### src/rtl/nibble_serial_add16.sv
// Nibble-serial W-bit adder/subtractor: one 4-bit ripple-carry stage is reused
// LSB-first for W/4 cycles, with a valid/ready handshake on each side.

module nibble_add4 (
  input  logic [3:0] a,
  input  logic [3:0] b,
  input  logic       cin,
  output logic [3:0] s,
  output logic       cout
);
  logic [4:0] c;

  assign c[0] = cin;

  generate
    for (genvar gi = 0; gi < 4; gi++) begin : g_fa
      assign s[gi]    = a[gi] ^ b[gi] ^ c[gi];
      assign c[gi+1]  = (a[gi] & b[gi]) | (c[gi] & (a[gi] ^ b[gi]));
    end
  endgenerate

  assign cout = c[4];
endmodule

module nibble_serial_add16 #(
  parameter int W = 16
) (
  input  logic         clk,
  input  logic         rst_n,
  input  logic         in_valid,
  output logic         in_ready,
  input  logic [W-1:0] a,
  input  logic [W-1:0] b,
  input  logic         c_in,
  input  logic         sub,
  output logic         out_valid,
  input  logic         out_ready,
  output logic [W-1:0] sum,
  output logic         c_out,
  output logic         ovf
);
  localparam int N  = W / 4;
  localparam int CW = (N > 1) ? $clog2(N) : 1;

  typedef enum logic [1:0] {IDLE, RUN, DONE} state_t;

  state_t        state_reg, state_next;
  logic [W-1:0]  a_reg, a_next;
  logic [W-1:0]  b_reg, b_next;
  logic [W-1:0]  sum_reg, sum_next;
  logic          carry_reg, carry_next;
  logic          c_out_reg, c_out_next;
  logic          ovf_reg, ovf_next;
  logic [CW-1:0] cnt_reg, cnt_next;

  logic [3:0]    nib_sum;
  logic          nib_cout;

  nibble_add4 u_add4 (
    .a    (a_reg[3:0]),
    .b    (b_reg[3:0]),
    .cin  (carry_reg),
    .s    (nib_sum),
    .cout (nib_cout)
  );

  always_ff @(posedge clk) begin
    if (!rst_n) begin
      state_reg <= IDLE;
      a_reg     <= '0;
      b_reg     <= '0;
      sum_reg   <= '0;
      carry_reg <= 1'b0;
      c_out_reg <= 1'b0;
      ovf_reg   <= 1'b0;
      cnt_reg   <= '0;
    end else begin
      state_reg <= state_next;
      a_reg     <= a_next;
      b_reg     <= b_next;
      sum_reg   <= sum_next;
      carry_reg <= carry_next;
      c_out_reg <= c_out_next;
      ovf_reg   <= ovf_next;
      cnt_reg   <= cnt_next;
    end
  end

  always_comb begin
    state_next = state_reg;
    a_next     = a_reg;
    b_next     = b_reg;
    sum_next   = sum_reg;
    carry_next = carry_reg;
    c_out_next = c_out_reg;
    ovf_next   = ovf_reg;
    cnt_next   = cnt_reg;
    in_ready   = 1'b0;
    out_valid  = 1'b0;

    case (state_reg)
      IDLE: begin
        in_ready = 1'b1;
        if (in_valid) begin
          // Subtraction is A + ~B + 1, so invert B once here and seed the carry.
          a_next     = a;
          b_next     = sub ? ~b : b;
          carry_next = sub ? 1'b1 : c_in;
          cnt_next   = '0;
          state_next = RUN;
        end
      end
      RUN: begin
        // Result fills from the top so the first nibble ends up at bit 0.
        sum_next   = (sum_reg >> 4) | (W'(nib_sum) << (W - 4));
        a_next     = a_reg >> 4;
        b_next     = b_reg >> 4;
        carry_next = nib_cout;
        cnt_next   = cnt_reg + CW'(1);
        if (cnt_reg == CW'(N - 1)) begin
          ovf_next   = (a_reg[3] == b_reg[3]) && (nib_sum[3] != a_reg[3]);
          c_out_next = nib_cout;
          state_next = DONE;
        end
      end
      DONE: begin
        out_valid = 1'b1;
        if (out_ready) state_next = IDLE;
      end
      default: state_next = IDLE;
    endcase
  end

  assign sum   = sum_reg;
  assign c_out = c_out_reg;
  assign ovf   = ovf_reg;
endmodule

### config.mk
export PLATFORM = asap7
export DESIGN_NAME = nibble_serial_add16
export DESIGN_NICKNAME = d
export VERILOG_FILES = /design/src/rtl/nibble_serial_add16.sv
export SDC_FILE = /design/constraint.sdc
export NUM_CORES = 1
export LEC_CHECK = 0
export ABC_AREA = 1
export ABC_CLOCK_PERIOD_IN_PS = 205
export BUFFER_PORTS_ARGS = -buffer_cell BUFx2_ASAP7_75t_R
export CAP_MARGIN = 20
export CORE_MARGIN = 2
export CORE_UTILIZATION = 40
export CORNER = BC
export DETAILED_ROUTE_END_ITERATION = 16
export GPL_TIMING_DRIVEN = 0
export PLACE_DENSITY_LB_ADDON = 0.1
export SYNTH_ARGS = -nofsm -noshare
export SYNTH_HDL_FRONTEND = slang
export SYNTH_SLANG_ARGS = --single-unit
### constraint.sdc
# times in ps, capacitances in fF
create_clock -name clk -period 205 [get_ports clk]
set_clock_uncertainty 5 [all_clocks]
set_input_delay 41 -clock clk [delete_from_list [all_inputs] [get_ports clk]]
set_output_delay 41 -clock clk [all_outputs]
set_load 2 [all_outputs]
# --- After elaboration in Yosys (flattened, before gate mapping) ---
# Index checks and enable logic that the tools add are counted.
word_totals:
  in_bits: 38
  register_bits: 55
  output_inout_bits: 20
op_classes:
  addsub: 1
  n_reduce_logical: 6
  n_eq_ne: 8
  muxes: 16
  bitwise: 22
ops:
  columns: ["operator", "count"]
  rows:
  - ["$pmux 16 s2", 2]
  - ["$mux 16", 3]
  - ["$not 16->16", 1]
  - ["$or 12x16->16", 1]
  - ["$and 1x1->1", 8]
  - ["$mux 2", 4]
  - ["$xor 1x1->1", 8]
  - ["$ne 2x2->1 const B", 3]
  - ["$pmux 2 s3", 1]
  - ["$eq 2x2->1 const B", 2]
  - ["$mux 1", 4]
  - ["$or 1x1->1", 4]
  - ["$pmux 2 s2", 1]
  - ["$reduce_and 2->1", 2]
  - ["$reduce_and 3->1", 1]
  - ["$add 2x1->2 const B", 1]
  - ["$eq 2x1->1 const B", 1]
  - ["$logic_not 2->1", 1]
  - ["$pmux 1 s2", 1]
  - ["$reduce_bool 2->1", 1]
  - ["$eq 1x1->1", 1]
  - ["$logic_and 1x1->1", 1]
  - ["$ne 1x1->1", 1]

# --- Longest topological paths before layout ---
# Gate-level depths: netlist (run 1).
logic_depth:
  word_depth: 10
  ltp_mapped: 11
  mapped_depth_nobuf: 11

# --- Modules after synthesis ---
# Synthesis (run 1) repeated with hierarchy kept, for this count alone.
hier_totals:
  cells_unflattened: 355
  hier_area_um2: 45.052
modules_own_cells:
  columns: ["module", "cells_each", "n_inst", "seq_area_each_um2", "area_per_inst_um2"]
  rows:
  - ["nibble_serial_add16", 343, 1, 16.038, 43.653]
  - ["nibble_add4", 12, 1, 0.000, 1.400]

# --- Least setup slack after synthesis (run 1) ---
# No wires, ideal clock.
synth_path:
  path_type: "reg-to-reg"
  from: "register b_reg[0]"
  to: "register c_out_reg, in the netlist c_out"
  path_slack_ps: 0.1
  synth_period_minus_slack_ps: 204.9
  stages_incl_launch_ff: 12
  setup_ps: 11.1
  arrival_ps: 188.8
  path_cell_list: "DFFHQNx1 -> INVx1 -> FAx1 -> INVx1 -> FAx1 -> INVx1 -> FAx1 -> INVx1 -> FAx1 -> INVx1 -> OAI21x1 -> AOI21x1"
synth_between:
  elab_chain_cells: 9
  word_cells_on_any_way: 10
synth_rtl:
  columns: ["item", "line", "rtl"]
  rows:
  - ["from (decl)", "49", "logic [W-1:0] b_reg, b_next;"]
  - ["from (signal assigned)", "80", "b_reg <= b_next;"]
  - ["$xor 1x1->1", "18", "assign c[gi+1] = (a[gi] & b[gi]) | (c[gi] & (a[gi] ^ b[gi]));"]
  - ["$and 1x1->1", "18", null]
  - ["$or 1x1->1 (*)", "18", null]
  - ["$and 1x1->1 (*)", "18", null]
  - ["$or 1x1->1 (*)", "18", null]
  - ["$and 1x1->1 (*)", "18", null]
  - ["$or 1x1->1 (*)", "18", null]
  - ["$and 1x1->1 (*)", "18", null]
  - ["$or 1x1->1 (*)", "18", null]
  - ["to (signal assigned)", "83", "c_out_reg <= c_out_next;"]
  - ["to (decl)", "52", "logic c_out_reg, c_out_next;"]
# Every way passes the cells marked *; elsewhere a longest branch is shown, timed or not.
# A chain may end at the register's enable or synchronous reset.

# --- Final worst setup path (run 1) ---
layout_path:
  from: "register a_reg[0]"
  to: "register sum_reg[15], in the netlist sum[15]"
layout_between:
  elab_chain_cells: 9
  word_cells_on_any_way: 10
layout_rtl:
  columns: ["item", "line", "rtl"]
  rows:
  - ["from (decl)", "48", "logic [W-1:0] a_reg, a_next;"]
  - ["from (signal assigned)", "79", "a_reg <= a_next;"]
  - ["$xor 1x1->1", "18", null]
  - ["$and 1x1->1", "18", null]
  - ["$or 1x1->1 (*)", "18", null]
  - ["$and 1x1->1 (*)", "18", null]
  - ["$or 1x1->1 (*)", "18", null]
  - ["$and 1x1->1 (*)", "18", null]
  - ["$or 1x1->1 (*)", "18", null]
  - ["$xor 1x1->1 (*)", "17", "assign s[gi] = a[gi] ^ b[gi] ^ c[gi];"]
  - ["$or 12x16->16 (*)", "115", "sum_next = (sum_reg >> 4) | (W'(nib_sum) << (W - 4));"]
  - ["to (signal assigned)", "81", "sum_reg <= sum_next;"]
  - ["to (decl)", "50", "logic [W-1:0] sum_reg, sum_next;"]
# Marks and branches as above.

==> impl_summary.log, run 1 <==
[metrics] clock transition at the register clock pins on the worst setup and hold paths after CTS: roughly 37 ps
[metrics] cell type contributing the most total cell area after synthesis: DFFHQNx1_ASAP7_75t_R
[metrics] outcome: finished, violations left
[metrics] post-route design area: 53.0 um2
[metrics] list of cells traversed by the critical path: INVx1 > FAx1 > INVx1 > FAx1 > INVx1 > FAx1 > INVx1 > FAx1 > AOI21x1
[metrics] unrepaired setup endpoints after global routing: yes
[metrics] post-route clock period utilization: 1.05
[metrics] area growth from synthesis to layout: 17.4%
[metrics] cell with the largest stage delay on the worst path: DFFHQNx1_ASAP7_75t_R
[metrics] most instantiated flip-flop cell in the synthesis netlist: DFFHQNx1_ASAP7_75t_R
[metrics] Clock Latency Late Sink: around 44 ps
[metrics] CTS Buf Count: 5
[metrics] Yosys cell types: 25
[metrics] Post-layout nets: 465
[metrics] y dimension of the die: 14.6 um
[metrics] maximum fanout along the worst path: 2
[metrics] FF-to-FF setup slack: -10 ps
[metrics] sum of routed wire segments on M2: between 300 and 400 um
[metrics] Port-buffer cells: 55
[metrics] violations in the final reports: negative setup slack
[metrics] Vias per Instance: ~5.9
[metrics] DIE WIDTH: 14.6 um
[metrics] crit path launch type: flop
[metrics] number of clock sinks seen by CTS: 55
[metrics] post-detailed-routing wire length: a little under 900 um
[metrics] Seq/Total Area, Yosys: 0.355
[metrics] overall power of the completed layout: around 970 uW
[metrics] switching fraction of total power: 0.320
[metrics] routed length per placed instance: 1.77 um
[metrics] max incr delay on CP: 44 ps
[metrics] syn nets: 394
[metrics] depth of the most critical reg-to-reg path: 9
[metrics] total overflow reported by the global router: 0
[metrics] min Tclk post-route: 215 ps
[metrics] residual DRC count: 0
[metrics] utilization after layout: 0.490
[metrics] yosys synthesis warning count: 1
[metrics] CTS root buf: BUFx2_ASAP7_75t_R
[metrics] Syn Area/Cell: around 0.13 um2
[metrics] first-iteration detailed-routing DRC count: 71
[metrics] number of global-route vias before repair: 2,797
[metrics] number of nets with antenna violations after routing: 0
[metrics] internal cell power: 657 uW
[metrics] final-report setup violation count: 3
[metrics] max-capacitance violation count: 0
[metrics] most frequent cell after synthesis: NAND2x1_ASAP7_75t_R
[metrics] share of total power in the clock network: 0.225
[metrics] Critical Path End Type: flop
[metrics] Place WS: -13.9 ps
[metrics] data required time of the critical path: 234 ps
[metrics] number of levels the H-tree was split into: 2
[metrics] global-route wire length before repair: 1400 um
[metrics] Max Clock Freq: 4650 MHz
[metrics] combinational share of power: 0.295
[metrics] Seq cells post-synth: 55
[metrics] arrival time reported for the critical path endpoint: 244 ps
[metrics] detailed placement HPWL: 674 um
[metrics] area of the core: about 110 um2
[metrics] synthesized cell area: 45.1 um2
[metrics] Placed Instance Area: 51.4 um2
[metrics] number of rows created at floorplan: 38
[metrics] P_sw: just over 300 uW
[metrics] endpoint of the worst setup timing path: sum[15]$_SDFFE_PN0P_
[metrics] crit path kind: reg -> reg
[metrics] CP startpoint: a_reg[0]$_SDFFE_PN0P_
[metrics] final-layout setup total negative slack: -22.7 ps
[metrics] total power divided by cell area: ~18,000 nW/um2
[metrics] total inserted antenna cells: 0
[metrics] critical register-to-register path endpoint: sum[15]$_SDFFE_PN0P_
[metrics] pin count of the biggest net entering global routing: 19
[metrics] wire length on M4: 58 um
[metrics] total via count in the routed design: 2,957
[metrics] fraction of final layout cells sized beyond drive strength 1: 0.354
[metrics] final setup slack of the worst path: -9.91 ps
[metrics] Worst Max-Slew Pin Slew: 71.7 ps
[metrics] WL M3: 400 um
[metrics] biggest area contributors in the synthesized netlist: DFFHQNx1_ASAP7_75t_R 36%, AOI21x1_ASAP7_75t_R 12%, NAND2x1_ASAP7_75t_R 11%, OA21x2_ASAP7_75t_R 5.9%, INVx1_ASAP7_75t_R 4.8%
[metrics] TritonCTS clock tree: built
[metrics] DRT Pass-1 Iters: 2
[metrics] die area: 214 um2
[metrics] worst vdd ir: 5.15 mV
[metrics] worst-case headroom to the max-slew limit: 0.776
[metrics] Boundary Pins: slightly below 60
[metrics] number of pins with negative max-slew slack in the final report: 0
[metrics] leakage power: 0.0318 uW
[metrics] endpoints failing hold: 0
[metrics] top cells by instance count after synthesis: 56 x NAND2x1_ASAP7_75t_R, 55 x DFFHQNx1_ASAP7_75t_R, 50 x INVx1_ASAP7_75t_R
[metrics] largest buffer count on any clock path: 2
[metrics] # fillers: 608
[metrics] RD Place Congestion: around 0.54
[metrics] area fraction of the dominant cell type after synthesis: 0.355
[metrics] GRT Overall Usage: 0.0506
[metrics] Async SR Flop Fraction: 0
[metrics] starting density of the core: 0.418
[metrics] Cells after Synth: approximately 350
[metrics] share of power burned in registers: 0.481
[metrics] Hold Path Class: in -> reg
[metrics] beginning of the worst register-to-register path: a_reg[0]$_SDFFE_PN0P_
cell families after synthesis:
group	after synthesis	synth area share
flops	55	0.355
fa+ha+maj	4	0.0181
buf+inv	76	0.103
xor+xnor	16	0.0569
compound gates	100	0.240
simple gates	101	0.226
cells in the final DEF, fill, tap and decap left out, types with 2 or more instances in the layout:
cell / n
OA21x2_ASAP7_75t_R: 26
FAx1_ASAP7_75t_R: 4
NOR2x2_ASAP7_75t_R: 4
AND3x1_ASAP7_75t_R: 3
BUFx4f_ASAP7_75t_R: 2
INVx2_ASAP7_75t_R: 2
INVx1_ASAP7_75t_R: 49
XOR2x2_ASAP7_75t_R: 3
NAND2x2_ASAP7_75t_R: 2
NAND2x1_ASAP7_75t_R: 56
NOR2x1_ASAP7_75t_R: 20
AO21x1_ASAP7_75t_R: 19
BUFx3_ASAP7_75t_R: 18
OAI21x1_ASAP7_75t_R: 3
AOI21x1_ASAP7_75t_R: 48
XNOR2x2_ASAP7_75t_R: 13
BUFx2_ASAP7_75t_R: 68
NAND3x1_ASAP7_75t_R: 13
BUFx6f_ASAP7_75t_R: 5
DFFHQNx1_ASAP7_75t_R: 54
AOI22x1_ASAP7_75t_R: 4
worst max-delay path: cells and delay by family, from the launching register on:
family | cells | cell delay (ps)
AOI/OAI and AO/OA | 1 | 11
adders and majority gates | 4 | 94
buffers and inverters | 4 | 51
DFF | 1 | 44
area by class of cell:
type / count / area [um2] / share of cell area
Buffer: 21 / 2.06 / 0.0388
Clock buffer: 7 / 0.714 / 0.0135
Clock inverter: 1 / 0.0729 / 0.00138
Inverter: 53 / 2.46 / 0.0465
Multi-Input combinational cell: 221 / 24.4 / 0.461
Sequential cell: 55 / 16.1 / 0.303
Tap cell: 76 / 2.22 / 0.0418
Timing Repair Buffer: 66 / 4.96 / 0.0936
repair_timing:
| item | in CTS | in global routing |
|---|---|---|
| gates resized for setup | 3 | 1 |
| hold endpoints to repair | 0 | 1 |
| setup buffers | 2 | 8 |
| setup endpoints to repair | 6 | 5 |
| cloned | 0 | 0 |
| pin swaps | 1 | 2 |
| hold buffers | 0 | 1 |
per-stage QoR:
step / std cells / hold WS [ps]
2_1_floorplan: 352 / 30.1
3_3_place_gp: 483 / 31.1
3_5_place_dp: 483 / 31.5
4_1_cts: 491 / 0.666
5_1_grt: 500 / 0.666
6_report: 500 / 1.59
power groups by stage:
stage / sequential (uW) / combinational, uW / clock [uW]
CTS: 464 / 279 / 220
detailed placement: 479 / 276 / 0
global placement: 479 / 275 / 0
finish: 464 / 284 / 217
floorplan: 477 / 226 / 0
global route: 466 / 299 / 230
how the worst min path moves through the flow:
stage / from / to / cells after the start
after floorplan: c_out$_SDFFE_PN0P_ / c_out$_SDFFE_PN0P_ / 1
final: a[12] / a_reg[12]$_SDFFE_PN0P_ / 3
after global routing: a[12] / a_reg[12]$_SDFFE_PN0P_ / 3
after CTS: a[12] / a_reg[12]$_SDFFE_PN0P_ / 3
after detailed placement: c_out$_SDFFE_PN0P_ / c_out$_SDFFE_PN0P_ / 1
after global placement: c_out$_SDFFE_PN0P_ / c_out$_SDFFE_PN0P_ / 1
per-layer routing:
layer / GRT usage / vias up / part of all wire
M3: 0.0925 / 90 / 0.45
M1: - / 1234 / -
M5: 0.0170 / 0 / 0.048
M6: 0 / 0 / 0
M2: 0.118 / 1596 / 0.43
M4: 0.0208 / 37 / 0.066
M7: 0 / - / 0
(Power assumes the default switching activity.)
==> inputs of run 2 (changes only) <==
--- a/config.mk
+++ b/config.mk
@@ -10,7 +10,7 @@
 export BUFFER_PORTS_ARGS = -buffer_cell BUFx2_ASAP7_75t_R
 export CAP_MARGIN = 20
 export CORE_MARGIN = 2
-export CORE_UTILIZATION = 40
+export CORE_UTILIZATION = 35
 export CORNER = BC
 export DETAILED_ROUTE_END_ITERATION = 16
 export GPL_TIMING_DRIVEN = 0
==> impl_summary.log, run 2 (synthesis gave the netlist of run 1 again) <==
[metrics] outcome: finished, violations left
[metrics] violations in the final reports: negative setup slack
[metrics] leakage power: 0.0320 uW
[metrics] leading cell type in the layout, fill and taps excluded: BUFx2_ASAP7_75t_R
[metrics] category of cells accounting for the largest share of critical-path delay: adder cells
[metrics] arrival time reported for the critical path endpoint: 247 ps
[metrics] RD Place Congestion: about 0.54
[metrics] Place WS: -13.5 ps
[metrics] area of the core: 125 um2
[metrics] first-iteration detailed-routing DRC count: 44
[metrics] crit path kind: reg -> reg
[metrics] post-detailed-routing wire length: ~880 um
[metrics] fraction of final layout cells sized beyond drive strength 1: 0.360
[metrics] final setup slack of the worst path: -9.08 ps
[metrics] global-route wire length before repair: approximately 1400 um
[metrics] post-route clock period utilization: 1.04
[metrics] worst-case headroom to the max-slew limit: 0.787
[metrics] cell with the largest stage delay on the worst path: DFFHQNx1_ASAP7_75t_R
[metrics] CTS root buf: BUFx4_ASAP7_75t_R
[metrics] largest buffer count on any clock path: 2
[metrics] Vias per Instance: ~5.7
[metrics] final-report setup violation count: 3
[metrics] DIE WIDTH: between 15 and 20 um
[metrics] # fillers: approximately 710
[metrics] routed length per placed instance: about 1.7 um
[metrics] unrepaired setup endpoints after global routing: yes
[metrics] TritonCTS clock tree: built
[metrics] DRT Pass-1 Iters: 2
[metrics] Post-layout nets: 469
[metrics] GRT Overall Usage: 0.0472
[metrics] Worst Max-Slew Pin Slew: 68.2 ps
[metrics] Critical Path End Type: flop
[metrics] number of clock sinks seen by CTS: 55
[metrics] residual DRC count: 0
[metrics] Boundary Pins: 58
[metrics] endpoints failing hold: 0
[metrics] pin count of the biggest net entering global routing: 19
[metrics] CTS Buf Count: 5
[metrics] clock transition at the register clock pins on the worst setup and hold paths after CTS: around 23 ps
[metrics] logic depth of the worst setup path including buffers: 9
[metrics] total overflow reported by the global router: 0
[metrics] depth of the most critical reg-to-reg path: 9
[metrics] CP startpoint: a_reg[0]$_SDFFE_PN0P_
[metrics] Max Clock Freq: 4670 MHz
[metrics] final-layout setup total negative slack: -17.1 ps
[metrics] crit path launch type: flop
[metrics] list of cells traversed by the critical path: INVx1 > FAx1 > INVx1 > FAx1 > INVx1 > FAx1 > INVx1 > FAx1 > AOI21x1
[metrics] endpoint of the worst setup timing path: sum[15]$_SDFFE_PN0P_
[metrics] data required time of the critical path: 237 ps
[metrics] area growth from synthesis to layout: 18.4%
[metrics] number of nets with antenna violations after routing: 0
[metrics] worst vdd ir: 8.62 mV
[metrics] number of pins with negative max-slew slack in the final report: 0
[metrics] Placed Instance Area: 51.5 um2
[metrics] FF-to-FF setup slack: -9 ps
[metrics] total via count in the routed design: about 2,900
[metrics] number of rows created at floorplan: 41
[metrics] total inserted antenna cells: 0
[metrics] max-capacitance violation count: 0
[metrics] maximum fanout along the worst path: 2
[metrics] detailed placement HPWL: between 600 and 700 um
[metrics] beginning of the worst register-to-register path: a_reg[0]$_SDFFE_PN0P_
[metrics] y dimension of the die: ~15 um
[metrics] hold slack final: around 2.9 ps
[metrics] number of levels the H-tree was split into: 2
[metrics] Buf/Inv on CP: 4
[metrics] number of global-route vias before repair: 2,824
[metrics] critical register-to-register path endpoint: sum[15]$_SDFFE_PN0P_
[metrics] most frequent cells in the layout: 70 x BUFx2_ASAP7_75t_R, 56 x NAND2x1_ASAP7_75t_R, 54 x DFFHQNx1_ASAP7_75t_R
[metrics] die area: 236 um2
[metrics] total power divided by cell area: 18,100 nW/um2
[metrics] min Tclk post-route: roughly 210 ps
[metrics] max incr delay on CP: 42 ps
[metrics] starting density of the core: 0.361
[metrics] post-route design area: 53.4 um2
[metrics] Hold Path Class: in -> reg
[metrics] Port-buffer cells: between 50 and 60
[metrics] Clock Latency Late Sink: 46 ps
==> run 2: changes by cell type in the layout (fill, tap and decap cells not counted) <==
| cell | delta |
|---|---|
| BUFx4_ASAP7_75t_R | +5 |
| BUFx3_ASAP7_75t_R | -3 |
| BUFx2_ASAP7_75t_R | +2 |
| BUFx12_ASAP7_75t_R | -1 |
| INVx6_ASAP7_75t_R | +1 |
==> run 2: repair_timing <==
| action | 4_1_cts | 5_1_grt |
|---|---|---|
| setup buffers | 1 | 6 |
| gates resized for setup | 3 | 1 |
| hold endpoints to repair | 4 | 4 |
| pin swaps | 2 | 1 |
| setup endpoints to repair | 5 | 5 |
| hold buffers | 4 | 4 |
==> run 2: area by class of cell <==
| class | count | area [um2] | area share |
|---|---|---|---|
| well taps | 82 | 2.39 | 0.0448 |
| flip-flops and latches | 55 | 16.1 | 0.300 |
| plain buffers | 21 | 2.06 | 0.0385 |
| multi-input cells | 221 | 24.4 | 0.457 |
| inverters | 53 | 2.46 | 0.0461 |
| clock buffers | 6 | 0.627 | 0.0117 |
| clock inverters | 2 | 0.190 | 0.00355 |
| repair buffers | 70 | 5.21 | 0.0974 |
==> run 2: how the worst min path moves through the flow <==
stage,cells past startpoint,to,startpoint,slack [ps]
finish,3,a_reg[4]$_SDFFE_PN0P_,a[4],3
global route,3,a_reg[7]$_SDFFE_PN0P_,a[7],0.6
CTS,3,a_reg[8]$_SDFFE_PN0P_,a[8],0.5
detailed placement,1,c_out$_SDFFE_PN0P_,c_out$_SDFFE_PN0P_,32
global placement,1,cnt_reg[1]$_SDFFE_PN0P_,cnt_reg[1]$_SDFFE_PN0P_,31
floorplan,1,c_out$_SDFFE_PN0P_,c_out$_SDFFE_PN0P_,30
==> run 2: power breakdown <==
part / leakage (uW) / switching, uW / total, uW / internal [uW]
Sequential: 0.00894 / 16.4 / 463 / 447
Combinational: 0.0225 / 156 / 283 / 127
Clock: 0.000614 / 142 / 220 / 78.5
Total: 0.0320 / 314 / 966 / 652
==> run 2: metrics by stage <==
| stage | utilization | power (uW) | cells |
|---|---|---|---|
| after floorplan | - | 703 | 352 |
| after global placement | 0.412 | 755 | 489 |
| after detailed placement | 0.412 | 756 | 489 |
| after CTS | 0.421 | 970 | 500 |
| after global routing | 0.428 | 999 | 510 |
| final | 0.428 | 966 | 510 |
==> run 2: worst register-to-register path: cells and delay by family, from the launching register on <==
family,cells,stage delay [ps]
buffers and inverters,4,51
adder cells (fa/ha/maj),4,96
flip-flops,1,42
AO/OA/AOI/OAI,1,11
==> run 2: metal layers <==
layer  track usage  part of all wire  up-vias  routed length (um)
M7               0                 0        -                   0
M6               0                 0        0                   0
M5          0.0210             0.050        0                  44
M4          0.0156             0.059       33                  52
M3          0.0869              0.44       97                 383
M2           0.108              0.45     1526                 397
M1               -                 -     1242                   -
==> inputs of run 3 (changes only) <==
--- a/config.mk
+++ b/config.mk
@@ -6,7 +6,7 @@
 export NUM_CORES = 1
 export LEC_CHECK = 0
 export ABC_AREA = 1
-export ABC_CLOCK_PERIOD_IN_PS = 205
+export ABC_CLOCK_PERIOD_IN_PS = 240
 export BUFFER_PORTS_ARGS = -buffer_cell BUFx2_ASAP7_75t_R
 export CAP_MARGIN = 20
 export CORE_MARGIN = 2
@@ -18,3 +18,4 @@
 export SYNTH_ARGS = -nofsm -noshare
 export SYNTH_HDL_FRONTEND = slang
 export SYNTH_SLANG_ARGS = --single-unit
+export TNS_END_PERCENT = 10
==> constraint.sdc (replaced) <==
# times in ps, capacitances in fF
create_clock -name clk -period 240 [get_ports clk]
set_clock_uncertainty 5 [all_clocks]
set_input_delay 48 -clock clk [delete_from_list [all_inputs] [get_ports clk]]
set_output_delay 48 -clock clk [all_outputs]
set_load 2 [all_outputs]
==> impl_summary.log, run 3 (synthesis gave the netlist of run 1 again) <==
[metrics] min Tclk post-route: around 230 ps
[metrics] post-route clock period utilization: 0.973
[metrics] total inserted antenna cells: 0
[metrics] clock transition at the register clock pins on the worst setup and hold paths after CTS: approximately 23 ps
[metrics] endpoints failing hold: 0
[metrics] area of the core: between 100 and 150 um2
[metrics] post-detailed-routing wire length: 874 um
[metrics] crit path kind: reg -> out
[metrics] number of pins with negative max-slew slack in the final report: 0
[metrics] critical register-to-register path endpoint: sum[15]$_SDFFE_PN0P_
[metrics] TritonCTS clock tree: built
[metrics] die area: 236 um2
[metrics] largest buffer count on any clock path: 2
[metrics] final-report setup violation count: 0
[metrics] GRT Overall Usage: 0.0472
[metrics] global-route wire length before repair: 1400 um
[metrics] worst-case headroom to the max-slew limit: 0.787
[metrics] FF-to-FF setup slack: 23 ps
[metrics] leading cell type in the layout, fill and taps excluded: BUFx2_ASAP7_75t_R
[metrics] Placed Instance Area: a little over 50 um2
[metrics] Boundary Pins: 58
[metrics] RD Place Congestion: 0.545
[metrics] depth of the most critical reg-to-reg path: 9
[metrics] Place WS: 21.5 ps
[metrics] DRT Pass-1 Iters: 2
[metrics] end of the worst hold path: a_reg[13]$_SDFFE_PN0P_
[metrics] Post-layout nets: 457
[metrics] outcome: finished clean
[metrics] area growth from synthesis to layout: 16.2%
[metrics] Port-buffer cells: 55
[metrics] utilization after layout: 0.420
[metrics] Post-Place Cells: 489
[metrics] CTS root buf: BUFx4_ASAP7_75t_R
[metrics] arrival time reported for the critical path endpoint: 181 ps
[metrics] beginning of the worst register-to-register path: b_reg[0]$_SDFFE_PN0P_
[metrics] Critical Path End Type: output pin
[metrics] final-layout setup total negative slack: 0 ps
[metrics] data required time of the critical path: around 190 ps
[metrics] residual DRC count: 0
[metrics] CTS Buf Count: 5
[metrics] total power divided by cell area: 15,600 nW/um2
[metrics] Max Clock Freq: 4280 MHz
[metrics] fraction of final layout cells sized beyond drive strength 1: 0.339
[metrics] final setup slack of the worst path: between 6 and 7 ps
[metrics] worst vdd ir: between 7 and 8 mV
[metrics] unrepaired setup endpoints after global routing: no
[metrics] worst hold path stage count: 3
[metrics] detailed placement HPWL: 683 um
[metrics] post-layout instance count excluding filler cells: 498
[metrics] routed length per placed instance: 1.76 um
[metrics] number of global-route vias before repair: between 2,000 and 3,000
[metrics] number of nets with antenna violations after routing: 0
[metrics] Hold Path Class: in -> reg
[metrics] Clock Latency Late Sink: 46 ps
[metrics] leakage power: between 0.03 and 0.04 uW
[metrics] number of rows created at floorplan: just over 40
[metrics] number of levels the H-tree was split into: 2
[metrics] y dimension of the die: 15.4 um
[metrics] Worst Max-Slew Pin Slew: between 60 and 70 ps
[metrics] Vias per Instance: 5.72
[metrics] total via count in the routed design: 2,849
[metrics] max-capacitance violation count: 0
[metrics] number of clock sinks seen by CTS: 55
[metrics] DIE WIDTH: about 15 um
[metrics] post-route design area: approximately 52 um2
[metrics] maximum fanout along the worst path: 10
[metrics] total overflow reported by the global router: 0
[metrics] start point of the worst min-delay path: a[13]
[metrics] most frequent cells in the layout: 62 x BUFx2_ASAP7_75t_R, 56 x NAND2x1_ASAP7_75t_R, 54 x DFFHQNx1_ASAP7_75t_R
[metrics] first-iteration detailed-routing DRC count: 36
[metrics] crit path launch type: flop
[metrics] pin count of the biggest net entering global routing: 18
[metrics] starting density of the core: 0.361
==> run 3: cell types whose count changed in the layout (fill, tap and decap cells not counted), sizes merged <==
cell  delta
BUF     -12
==> run 3: what timing repair did <==
action	CTS	global route
hold buffers	0	0
resized for setup	1	0
setup buffers	0	1
pin swaps	0	0
setup endpoints to repair	1	1
==> run 3: power by group <==
| part | internal, uW | leakage, uW | switching, uW |
|---|---|---|---|
| clock | 67.0 | 0.000614 | 121 |
| sequential | 382 | 0.00894 | 13.8 |
| combinational | 103 | 0.0218 | 132 |
==> run 3: how the worst max path moves through the flow <==
stage | start | to | slack [ps] | cells past startpoint
final | state_reg[0]$_SDFFE_PN0P_ | out_valid | 6 | 4
after global routing | state_reg[0]$_SDFFE_PN0P_ | out_valid | 0.5 | 4
after CTS | state_reg[0]$_SDFFE_PN0P_ | out_valid | 1 | 4
after detailed placement | b_reg[0]$_SDFFE_PN0P_ | carry_reg$_SDFFE_PN0P_ | 22 | 11
after global placement | b_reg[0]$_SDFFE_PN0P_ | carry_reg$_SDFFE_PN0P_ | 23 | 11
after floorplan | b_reg[0]$_SDFFE_PN0P_ | c_out$_SDFFE_PN0P_ | 35 | 11
==> run 3: per-stage QoR <==
step | power (uW) | hold slack, ps
global route | 847 | 4.88
detailed placement | 646 | 31.6
floorplan | 601 | 30.1
global placement | 645 | 31.2
CTS | 826 | 5.60
finish | 817 | 7.78
==> run 3: metal layers <==
layer	up-vias	part of all wire	wire, um	track usage
M7	-	0	0	0
M6	0	0	0	0
M5	0	0.053	46	0.0212
M4	33	0.063	55	0.0164
M3	95	0.43	379	0.0862
M2	1503	0.45	392	0.108
M1	1218	-	-	-
==> run 3: critical path, stage by stage (launching register included) <==
cell and delay [ps]:
DFFHQNx2_ASAP7_75t_R 53, INVx4_ASAP7_75t_R 15, BUFx3_ASAP7_75t_R 28, NOR2x1_ASAP7_75t_R 15, BUFx2_ASAP7_75t_R 19
==> run 3: final cells by class <==
class	count	area [um2]
fill	701	72.5
multi-input combinational	221	24.4
sequential	55	16.1
inverter	53	2.42
clock inverter	2	0.190
buffer	23	2.23
tap	82	2.39
timing repair buffer	56	4.10
clock buffer	6	0.627
